[config.mk]
export PLATFORM = asap7
export DESIGN_NAME = mem_wr_arbiter
export DESIGN_NICKNAME = d
export VERILOG_FILES = /design/src/rtl/mem_wr_arbiter.sv
export SDC_FILE = /design/constraint.sdc
export NUM_CORES = 1
export LEC_CHECK = 0
export BUFFER_PORTS_ARGS = -buffer_cell BUFx2_ASAP7_75t_R
export CORE_ASPECT_RATIO = 0.8
export CORE_MARGIN = 1
export CORE_UTILIZATION = 44
export CORNER = TC
export CTS_CLUSTER_DIAMETER = 30
export DETAILED_ROUTE_END_ITERATION = 16
export PLACE_DENSITY = 0.9
export SYNTH_ARGS = -nofsm -noshare
export SYNTH_HDL_FRONTEND = slang
export SYNTH_SLANG_ARGS = --single-unit
[constraint.sdc]
# times in ps, capacitances in fF
create_clock -name clk -period 350 [get_ports clk]
set_clock_uncertainty 15 [all_clocks]
set_input_delay 17.5 -clock clk [delete_from_list [all_inputs] [get_ports clk]]
set_output_delay 17.5 -clock clk [all_outputs]
set_load 0.5 [all_outputs]
[src/rtl/mem_wr_arbiter.sv]
// Round-robin write-port arbiter with burst locking for a single-write-port
// vector/weight memory; the write path to the memory is fully registered.
module mem_wr_arbiter #(
  parameter int NUM_REQ   = 4,
  parameter int DATAW     = 64,
  parameter int DEPTH     = 256,
  parameter int ADDRW     = $clog2(DEPTH),
  parameter int MAX_BURST = 16,
  parameter int IDW       = $clog2(NUM_REQ)
) (
  input  logic                     clk,
  input  logic                     rst_n,
  input  logic [NUM_REQ-1:0]       req_valid,
  input  logic [NUM_REQ-1:0]       req_last,
  input  logic [NUM_REQ*ADDRW-1:0] req_addr,
  input  logic [NUM_REQ*DATAW-1:0] req_data,
  output logic [NUM_REQ-1:0]       req_ready,
  output logic                     mem_wen,
  output logic [ADDRW-1:0]         mem_waddr,
  output logic [DATAW-1:0]         mem_wdata,
  output logic                     busy,
  output logic [IDW-1:0]           owner_id,
  output logic                     burst_trunc
);

  localparam int CNTW = $clog2(MAX_BURST + 1);

  localparam logic [0:0] S_IDLE  = 1'b0;
  localparam logic [0:0] S_BURST = 1'b1;

  localparam logic [IDW:0]    NUM_REQ_W   = (IDW + 1)'(NUM_REQ);
  localparam logic [IDW-1:0]  LAST_IDX    = IDW'(NUM_REQ - 1);
  localparam logic [CNTW-1:0] MAX_BURST_C = CNTW'(MAX_BURST);

  logic [0:0]      state;
  logic [IDW-1:0]  rr_ptr;
  logic [CNTW-1:0] beat_cnt;

  logic            win_found;
  logic [IDW-1:0]  win_idx;
  logic [IDW:0]    cand_sum;
  logic [IDW-1:0]  sel_idx;
  logic            grant_any;
  logic            accept;
  logic            sel_last;
  logic [ADDRW-1:0] sel_addr;
  logic [DATAW-1:0] sel_data;
  logic [CNTW-1:0] beat_inc;
  logic            burst_end;

  function automatic logic [IDW-1:0] next_idx(input logic [IDW-1:0] i);
    return (i == LAST_IDX) ? '0 : i + IDW'(1);
  endfunction

  // Round-robin search starting at rr_ptr, wrapping modulo NUM_REQ.
  always_comb begin
    // NOTE: every always_comb output gets a default first so no latch is inferred.
    win_found = 1'b0;
    win_idx   = '0;
    cand_sum  = '0;
    for (int k = 0; k < NUM_REQ; k++) begin
      cand_sum = {1'b0, rr_ptr} + (IDW + 1)'(k);
      if (cand_sum >= NUM_REQ_W) cand_sum = cand_sum - NUM_REQ_W;
      if (!win_found && req_valid[cand_sum[IDW-1:0]]) begin
        win_found = 1'b1;
        win_idx   = cand_sum[IDW-1:0];
      end
    end
  end

  // In BURST the owner holds the port whether or not it is presenting a beat.
  assign sel_idx   = (state == S_BURST) ? owner_id : win_idx;
  assign grant_any = (state == S_BURST) || win_found;

  always_comb begin
    req_ready = '0;
    sel_last  = 1'b0;
    sel_addr  = '0;
    sel_data  = '0;
    if (rst_n && grant_any) req_ready[sel_idx] = 1'b1;
    for (int i = 0; i < NUM_REQ; i++) begin
      if (sel_idx == IDW'(i)) begin
        sel_last = req_last[i];
        sel_addr = req_addr[i*ADDRW +: ADDRW];
        sel_data = req_data[i*DATAW +: DATAW];
      end
    end
  end

  assign accept    = |(req_valid & req_ready);
  assign beat_inc  = (state == S_IDLE) ? CNTW'(1) : beat_cnt + CNTW'(1);
  // Covers both an explicit last beat and the forced release at MAX_BURST,
  // including MAX_BURST == 1 where every first beat ends the grant.
  assign burst_end = sel_last || (beat_inc == MAX_BURST_C);

  always_ff @(posedge clk or negedge rst_n) begin
    if (!rst_n) begin
      state       <= S_IDLE;
      rr_ptr      <= '0;
      owner_id    <= '0;
      beat_cnt    <= '0;
      busy        <= 1'b0;
      burst_trunc <= 1'b0;
    end else begin
      // NOTE: sequential state uses non-blocking assignments only.
      burst_trunc <= accept && burst_end && !sel_last;
      if (accept) begin
        owner_id <= sel_idx;
        beat_cnt <= beat_inc;
        if (burst_end) begin
          state  <= S_IDLE;
          busy   <= 1'b0;
          rr_ptr <= next_idx(sel_idx);
        end else begin
          state  <= S_BURST;
          busy   <= 1'b1;
        end
      end
    end
  end

  // Write path: one-cycle latency, address/data hold when no beat is accepted.
  always_ff @(posedge clk or negedge rst_n) begin
    if (!rst_n) begin
      mem_wen   <= 1'b0;
      mem_waddr <= '0;
      mem_wdata <= '0;
    end else begin
      mem_wen <= accept;
      if (accept) begin
        mem_waddr <= sel_addr;
        mem_wdata <= sel_data;
      end
    end
  end

endmodule

* Yosys cells after proc, flatten, opt, wreduce, memory -nomap -nowiden
Cells that the tools add are included.
Word-level totals: word-level logic and storage cells 87, register bits after elaboration 84, output and inout bits 81, input bits 298
Cells by class: order comparisons 10, add/subtract/negate cells 9, reduce and logical (&&, ||, !) cells 16, multiplexer cells 39, equality and inequality tests 4, bitwise gates (word level) 1
Operator list (number):
- $mux W64 | 4
- $mux W8 | 4
- $mux W2 | 10
- $lt A2 B3 Y1 const B | 5
- $mux W1 | 14
- $ge A3 B3 Y1 const B | 3
- $bmux W1 S2 | 4
- $sub A2 B1 Y2 const B | 4
- $logic_and A1 B1 Y1 | 7
- $add A2 B2 Y3 const B | 2
- $add A5 B1 Y5 const B | 1
- $eq A5 B5 Y1 const B | 1
- $mux W5 | 1
- $and A4 B4 Y4 | 1
- $eq A2 B2 Y1 const B | 2
- $logic_not A1 Y1 | 4
- $mux W4 | 1
- $reduce_or A4 Y1 | 1
- $add A2 B1 Y3 const B | 1
- $ge A2 B3 Y1 const B | 1
- $add A2 B1 Y2 const B | 1
- $demux W1 S2 | 1
- $eq A2 B1 Y1 const B | 1
- $ge A2 B1 Y1 const B | 1
- other kinds (3) | 4

* Logic depth before layout (Yosys ltp)
Gate-level depths: netlist of run 1.
word-level depth 24, depth in mapped cells 11, depth with buffers taken out 9

* Worst setup path before layout of run 1
No wires, ideal clock.
kind register to register, start point register rr_ptr[1], end point register mem_wdata[62], required time 326.5 ps, stages on the path, launching flop included 11, arrival time 374.6 ps, clock period less this slack 398.1 ps, library setup time 8.5 ps, setup slack -48.1 ps, buffers on the path 1, cell sequence DFFASRHQNx1 -> NOR2x1 -> AND3x1 -> OA211x2 -> OR3x1 -> OA211x2 -> AOI21x1 -> INVx2 -> BUFx3 -> OA211x2 -> AO21x1
On the way: cells in the longest elaborated chain, start to end 22, elaborated cells on any way between the ends 56, classes of those cells add/sub: 7; order compare: 6; eq/ne: 3; mux: 28; bitwise: 1; reduce/logical: 11
RTL lines:
- start: declaration | RTL line 36 | logic [IDW-1:0] rr_ptr;
- start signal: assignment | RTL line 113 | rr_ptr <= next_idx(sel_idx);
- parallel branches: the longest is 22 deep, another holds $add A2 B1 Y3
- end signal: assignment | RTL line 132 | mem_wdata <= sel_data;
- end: declaration | RTL line 20 | output logic [DATAW-1:0] mem_wdata,
Parallel ways; which one is timed is not known. The select of a mux whose other input is x is not followed. A chain may end at the register's enable or synchronous reset.

* Final worst setup path of run 1
start point register rr_ptr[1], end point register mem_wdata[13]
Same word-level chain as after synthesis.

==> metrics.md, run 1 <==
| Metric | Value |
|---|---|
| # rows | 48 |
| Diodes inserted | 0 |
| Initial core utilization | 0.4474 |
| Clock tree buffer depth | 2 |
| Gate Count Post-Synth | 825 |
| I/O pins | 379 |
| Pre-CTS WS | -42.80 ps |
| Hold Path Class | in2async |
| Total wire length | 3.409 mm |
| Die Height | 15.16 um |
| Worst Setup Start Kind | flip-flop |
| Synthesized flop and latch total | 84 |
| Mapped Avg Cell Area | 0.1154 um2 |
| Largest net degree at the start of global routing | 75 |
| Minimum clock period after layout | 404.5 ps |
| Peak VDD IR | 9.819 mV |
| Drt first pass iters | 4 |
| WL/cell | 2.283 um |
| Via/cell ratio | 6.942 |
| Fin. max-slew vios | 0 |
| Pwr/cell area | 22610 mW/mm2 |
| Post-DP HPWL | 2.504 mm |
| CP endpoint kind | flip-flop |
| Fin nets | 1690 |
| Final WS setup | -54.47 ps |
| H-tree levels | 3 |
| Gpl congestion | 0.5914 |
| Iter 0 DRT Violations | 239 |
| Tot Pwr | 3.264 mW |
| M2 Wirelength | 976 um |
| GRT Residual Overflow | 0 |
| RSZ-0062 raised after global routing | true |
| Status | complete, but fails checks |
| CP Data Arrival Time | 451 ps |
| Post-Route Setup TNS | -4016 ps |
| WL M3 | 1.552 mm |
| IO Port Bufs | 378 |
| Util after Layout | 0.6785 |
| Synth cell types | 27 |
| Detail Route Antenna Nets | 0 |
| Crit path kind | reg2reg |
| DRC | 0 |
| DR vias | 10365 |
| Clock sinks | 84 |
| Clock Pin Slew Worst Setup and Hold Paths | 27 ps |
| DR WL M4 | 545 um |
| FMAX | 2472 MHz |
| Die width | 18.44 um |
| Clk Latency, worst-skew pair | 66 ps |
| Ratio of cells with drive above 1 in the final layout | 0.6249 |
| Die ar. | 279.5 um2 |
| Static leakage | 121.1 nW |
| Ys Warns | 1 |
| Mapped Area | 95.19 um2 |
| Violated checks | setup timing |
| Critical Path RT | 397 ps |
| CTS tree | built |
| Sequential share of the synthesized area | 0.3345 |
| Slew @ Worst Pin | 183.0 ps |
| Cts bufs inserted | 9 |
| Layout area overhead | 51.65% |
| First-pass GRT wire length | 4.892 mm |
| Final hold vios | 0 |
| Max-slew headroom | 0.4281 |
| Final setup fails | 86 |
| GRT Util Overall | 0.1368 |
| Final Cycle Share | 1.156 |
| Number of global-route vias before repair | 9751 |
| Max cap viols | 0 |
| Core footprint | 212.8 um2 |
| Root buffer cell | BUFx4 |
| Crit Path Max Fanout | 6 |
## final timing paths
path / from / to / slack (ps) / cells after the start
worst min register to register: beat_cnt[4] / beat_cnt[4] / 45 / 1
worst min-delay path: rst_n / mem_wdata[2] / 2 / 5
max in group asynchronous: rst_n / rr_ptr[1] / 241 / 6
min in group clk: req_data[5] / mem_wdata[5] / 4 / 4
worst max-delay path: rr_ptr[1] / mem_wdata[13] / -54 / 11
worst max register to register: rr_ptr[1] / mem_wdata[13] / -54 / 11
## cell families after synthesis
kind of cell / share of synthesized area
compound gates: 0.2601
xor+xnor: 0.001685
buf+inv: 0.09465
flops: 0.3345
other cells: 0.0004595
simple gates: 0.3086
## synthesized netlist by cell type (all sizes together)
master       n  share of area
OAI21        2         0.0025
AND3        12          0.011
OA21         8         0.0086
DFFASRHQN   84           0.33
NAND2       12          0.011
TIEHI        1        0.00046
OR2          1        0.00092
AO31         1         0.0025
OA31         2         0.0046
INV         90          0.042
AND4         3         0.0032
AOI21        3         0.0037
AOI22        1         0.0015
AO21       155           0.14
AND2       222           0.20
XNOR2        1         0.0017
OR4          3         0.0032
NOR3         1         0.0017
NOR2         4         0.0037
AO32         1         0.0012
OA211       76          0.093
BUF         66          0.053
OR3         76          0.070
## worst max-delay path: stages (launching register included)
cell and delay [ps]:
DFFASRHQNx1 80, NOR2x1 24, AND3x1 21, OA211x2 34, OR3x1 35, OA211x2 42
AOI21x1 25, INVx3 24, BUFx6f 24, BUFx6f 17, OA211x2 34, AO21x1 23
## sequential cells by signal (all words and copies together), names as in the netlist
name         count
rr_ptr           2
beat_cnt         5
owner_id         2
mem_wdata       64
state            1
mem_wen          1
burst_trunc      1
mem_waddr        8
## through the flow
step / cells / instance area [um2] / hold WS (ps)
6_report: 1493 / 144.4 / 1.641
5_1_grt: 1493 / 144.4 / -1.233
4_1_cts: 1450 / 140.4 / 0.07254
3_5_place_dp: 1387 / 132.0 / 40.04
3_3_place_gp: 1387 / 132.0 / 39.77
2_1_floorplan: 908 / 98.85 / -18.66
## layout make-up
cell class                      count  area [um2]
Multi-Input combinational cell    584       55.14
Clock buffer                       11       1.196
Fill cell                        1040       68.39
Timing Repair Buffer              538       45.17
Timing Repair inverter              1     0.08748
Clock inverter                      5      0.4228
Inverter                           90       4.024
Tie cell                           84       3.674
Sequential cell                    84       31.84
Tap cell                           96       2.799
## report_power, final
| group | total, mW | internal, mW | switching (mW) |
|---|---|---|---|
| Sequential | 0.533 | 0.482 | 0.0510 |
| Clock | 0.173 | 0.0680 | 0.105 |
| Combinational | 2.56 | 1.46 | 1.10 |
| Total | 3.26 | 2.01 | 1.26 |
## repair_timing
action / CTS / global route
hold buffers: 29 / 29
gates cloned: 7 / 7
setup buffers: 11 / 9
hold endpoints to repair: 108 / 29
setup endpoints to repair: 86 / 87
pin swaps: 12 / 20
resized for setup: 56 / 20
## placed cells by master, fill, tap and decap left out, types with 3 or more instances in the layout
master,Yosys,routed
AND2x4,0,10
TIEHIx1,1,84
OR3x1,76,76
AOI21x1,3,3
OA211x2,76,76
NOR2x1,4,4
OA21x2,8,8
INVx1,88,87
NAND2x1,12,10
DFFASRHQNx1,84,84
INVx4,1,4
BUFx4,0,12
AND2x2,222,212
AND4x1,3,3
BUFx12f,0,13
INVx3,0,3
OR4x1,3,3
BUFx3,9,55
BUFx2,56,432
AO21x1,155,154
BUFx6f,1,35
AND3x1,12,12
## metal layers
layer | global-route usage | up-vias | part of all wire
M2 | 0.2971 | 5224 | 0.29
M7 | 0 | - | 0
M4 | 0.04353 | 295 | 0.16
M5 | 0.07115 | 2 | 0.098
M1 | - | 3802 | -
M6 | 0 | 0 | 0
M3 | 0.2621 | 1042 | 0.46
Note: power is estimated with default switching activity, not from simulation.
==> run 2, diff against run 1 <==
- ABC_CLOCK_PERIOD_IN_PS: unset -> 350
- CORE_ASPECT_RATIO: 0.8 -> unset
==> run 2 against run 1 <==
The run still ends with setup timing unresolved. Final cell count fell by 3.1%. Largest power group unchanged. Via count fell by 3.6%. Wire length fell by 7.3%. Combinational power fell by 15%. Setup slack got worse by 0.19 ps. Hold slack improved by 1.2 ps.
==> metrics.md, run 2 (same netlist as run 1, synthesis figures left out) <==
| Metric | Value |
|---|---|
| RSZ-0062 raised after global routing | true |
| Internal power | 1.754 mW (-13%) |
| Final hold vios | 0 (unchanged) |
| Largest net degree at the start of global routing | 81 (+8.0%) |
| Root buffer cell | BUFx4 |
| Sw Ratio | 0.3958 (+0.01119) |
| CP endpoint kind | flip-flop |
| Reg2reg start | rr_ptr[0] |
| WL M3 | 1.449 mm (-6.6%) |
| Post-DP HPWL | 2.434 mm (-2.8%) |
| Drt first pass iters | 4 (unchanged) |
| DR vias | 9989 (-3.6%) |
| Violated checks | setup timing |
| Die ar. | 279.2 um2 (-0.13%) |
| Minimum clock period after layout | 404.7 ps (+0.1871 ps) |
| R2R Setup Slk | -55 ps (about the same) |
| Worst Setup Start Kind | flip-flop |
| # rows | 54 (+13%) |
| Core footprint | 213.4 um2 (+0.29%) |
| Worst hold path depth | 4 |
| Cts bufs inserted | 9 (unchanged) |
| Biggest regs | mem_wdata: 64 flops, mem_waddr: 8 flops, beat_cnt: 5 flops |
| Seq pwr share | 0.184 (+0.021) |
| Hold Path Class | in2reg |
| R2R Path End | mem_wdata[46] |
| Gpl congestion | 0.5892 (-0.37%) |
| Crit path kind | reg2reg |
| CP most frequent cell | OA211x2 |
| Ratio of cells with drive above 1 in the final layout | 0.6061 (-0.01878) |
| Comb power frac | 0.751 (-0.033) |
| Max cap viols | 0 (unchanged) |
| CP peak stage delay | 76 ps (-4 ps) |
| Final setup fails | 86 (unchanged) |
| Net switching power | 1.149 mW (-8.4%) |
| Crit-path leading delay family | compound AO/OA/AOI/OAI gates |
| Clock share of power | 0.065 (+0.012) |
| Worst hold start | req_data[16] |
| DR WL M4 | 426 um (-22%) |
| Clock tree buffer depth | 2 (unchanged) |
| Crit Path Max Fanout | 26 (+20) |
| Critical Path RT | 394 ps (-3 ps) |
| Via/cell ratio | 6.908 (-0.50%) |
| Buf+Inv Stages, Crit Path | 3 (unchanged) |
| Peak VDD IR | 5.189 mV (-47%) |
| I/O pins | 379 (unchanged) |
| Static leakage | 109.2 nW (-9.9%) |
| Slew @ Worst Pin | 152.4 ps (-30.63 ps) |
| Reg2reg path depth | 10 (-1) |
| CP Data Arrival Time | 448 ps (-3 ps) |
| Util after Layout | 0.6397 (-0.03885) |
| Hold Path Sink | mem_wdata[16] |
| GRT Util Overall | 0.1320 (-0.004873) |
| FMAX | 2471 MHz (about the same) |
| Number of flip-flops in the largest register | 64 (unchanged) |
| WL/cell | 2.186 um (-4.3%) |
| Critical Path Slowest Stage Cell | DFFASRHQNx1 |
| Layout area overhead | 43.38% |
| First-pass GRT wire length | 4.717 mm (-3.6%) |
| Iter 0 DRT Violations | 201 (-16%) |
| Fin. max-slew vios | 0 (unchanged) |
| GRT Residual Overflow | 0 (unchanged) |
| Die Height | 16.71 um (+10%) |
| Initial core utilization | 0.4462 (-0.001286) |
| Pwr/cell area | 21270 mW/mm2 (-5.9%) |
| H-tree levels | 3 (unchanged) |
| DRC | 0 (unchanged) |
| Max-slew headroom | 0.5239 (+0.09571) |
| Total wire length | 3.161 mm (-7.3%) |
| Placed cells | 1380 (-0.50%) |
| Register with the most flip-flops | mem_wdata |
| Diodes inserted | 0 (unchanged) |
| Most frequent cells in the layout | 425 x BUFx2, 221 x AND2x2, 154 x AO21x1 |
| CTS tree | built |
| Number of global-route vias before repair | 9383 (-3.8%) |
| IO Port Bufs | 378 (unchanged) |
| Fin nets | 1632 (-3.4%) |
| Die width | 16.71 um (-9.4%) |
| Final Cycle Share | 1.156 (about the same) |
| Non-Filler Instances | 1446 (-3.1%) |
| Most common cell after layout, fill and taps aside | BUFx2 |
| Final WS setup | -54.66 ps (-0.1871 ps) |
| Critical path, cell by cell | BUFx3, AND3x1, OA211x2, OR3x1, OA211x2, AOI21x1, INVx2, BUFx6f, OA211x2, AO21x1 |
| Clock Pin Slew Worst Setup and Hold Paths | 28 ps (+2 ps) |
| Status | complete, but fails checks |
| Clk Latency, worst-skew pair | 64 ps (-2 ps) |
| Detail Route Antenna Nets | 0 (unchanged) |
| Clock sinks | 84 (unchanged) |
| M2 Wirelength | 945 um (-3.2%) |
## run 2: cell count changes in the layout (fill, tap and decap cells not counted), sizes merged
cell / delta
BUF: -55
INV: -4
## run 2: cell type report
cell class / count / area (um2)
fillers: 1061 / 76.88
multi-input cells: 584 / 54.37
repair buffers: 481 / 37.66
flip-flops and latches: 84 / 31.84
inverters: 90 / 4.010
tie cells: 84 / 3.674
well taps: 108 / 3.149
clock buffers: 13 / 1.604
clock inverters: 2 / 0.1750
## run 2: worst max path at each step
| stage | from | endpoint | slack (ps) | cells past startpoint |
|---|---|---|---|---|
| floorplan | rr_ptr[1] | mem_wdata[62] | -45 | 10 |
| global placement | rr_ptr[0] | mem_wdata[13] | -40 | 10 |
| detailed placement | rr_ptr[0] | mem_wdata[39] | -46 | 9 |
| CTS | rr_ptr[1] | mem_wdata[63] | -45 | 10 |
| global route | rr_ptr[1] | mem_wdata[42] | -61 | 10 |
| finish | rr_ptr[0] | mem_wdata[46] | -55 | 10 |
## run 2: worst min-delay path, delay by kind of cell
family                 cells  cell delay (ps)
AOI/OAI and AO/OA          3               68
buffers and inverters      1               16
## run 2: timing repair
action / 4_1_cts / 5_1_grt
endpoints found under the setup margin: 86 / 86
gates resized for setup: 11 / 1
hold endpoints to repair: 103 / 26
pin swaps: 2 / 0
setup buffers: 2 / 1
hold buffers: 23 / 24
cloned: 1 / 0
## run 2: power groups by stage
| stage | Combinational, mW | Clock (mW) | Sequential [mW] |
|---|---|---|---|
| final | 2.18 | 0.189 | 0.534 |
| after detailed placement | 2.12 | 0 | 0.543 |
| after global placement | 2.10 | 0 | 0.539 |
| after floorplan | 1.66 | 0 | 0.535 |
| after global routing | 2.27 | 0.199 | 0.540 |
| after CTS | 2.17 | 0.189 | 0.534 |
## run 2: stage by stage
stage | hold WS (ps) | TNS (ps) | cell area [um2] | worst slack [ps] | power [mW]
final | 2.869 | -3817 | 136.5 | -54.66 | 2.903
after global routing | 0.2029 | -4605 | 136.5 | -60.60 | 3.012
after CTS | 0.01369 | -3424 | 134.6 | -45.25 | 2.891
after detailed placement | 41.11 | -3351 | 130.4 | -46.04 | 2.662
after global placement | 41.24 | -2910 | 130.4 | -39.68 | 2.636
after floorplan | -18.66 | -3460 | 98.85 | -44.99 | 2.198
## run 2: per-layer routing
metal  up-vias  track usage  share of wire
M1        3686            -              -
M2        5020       0.2743           0.30
M3         957       0.2533           0.46
M4         322      0.04077           0.13
M5           2      0.08302           0.11
M6           2            0              0
M7           -            0              0
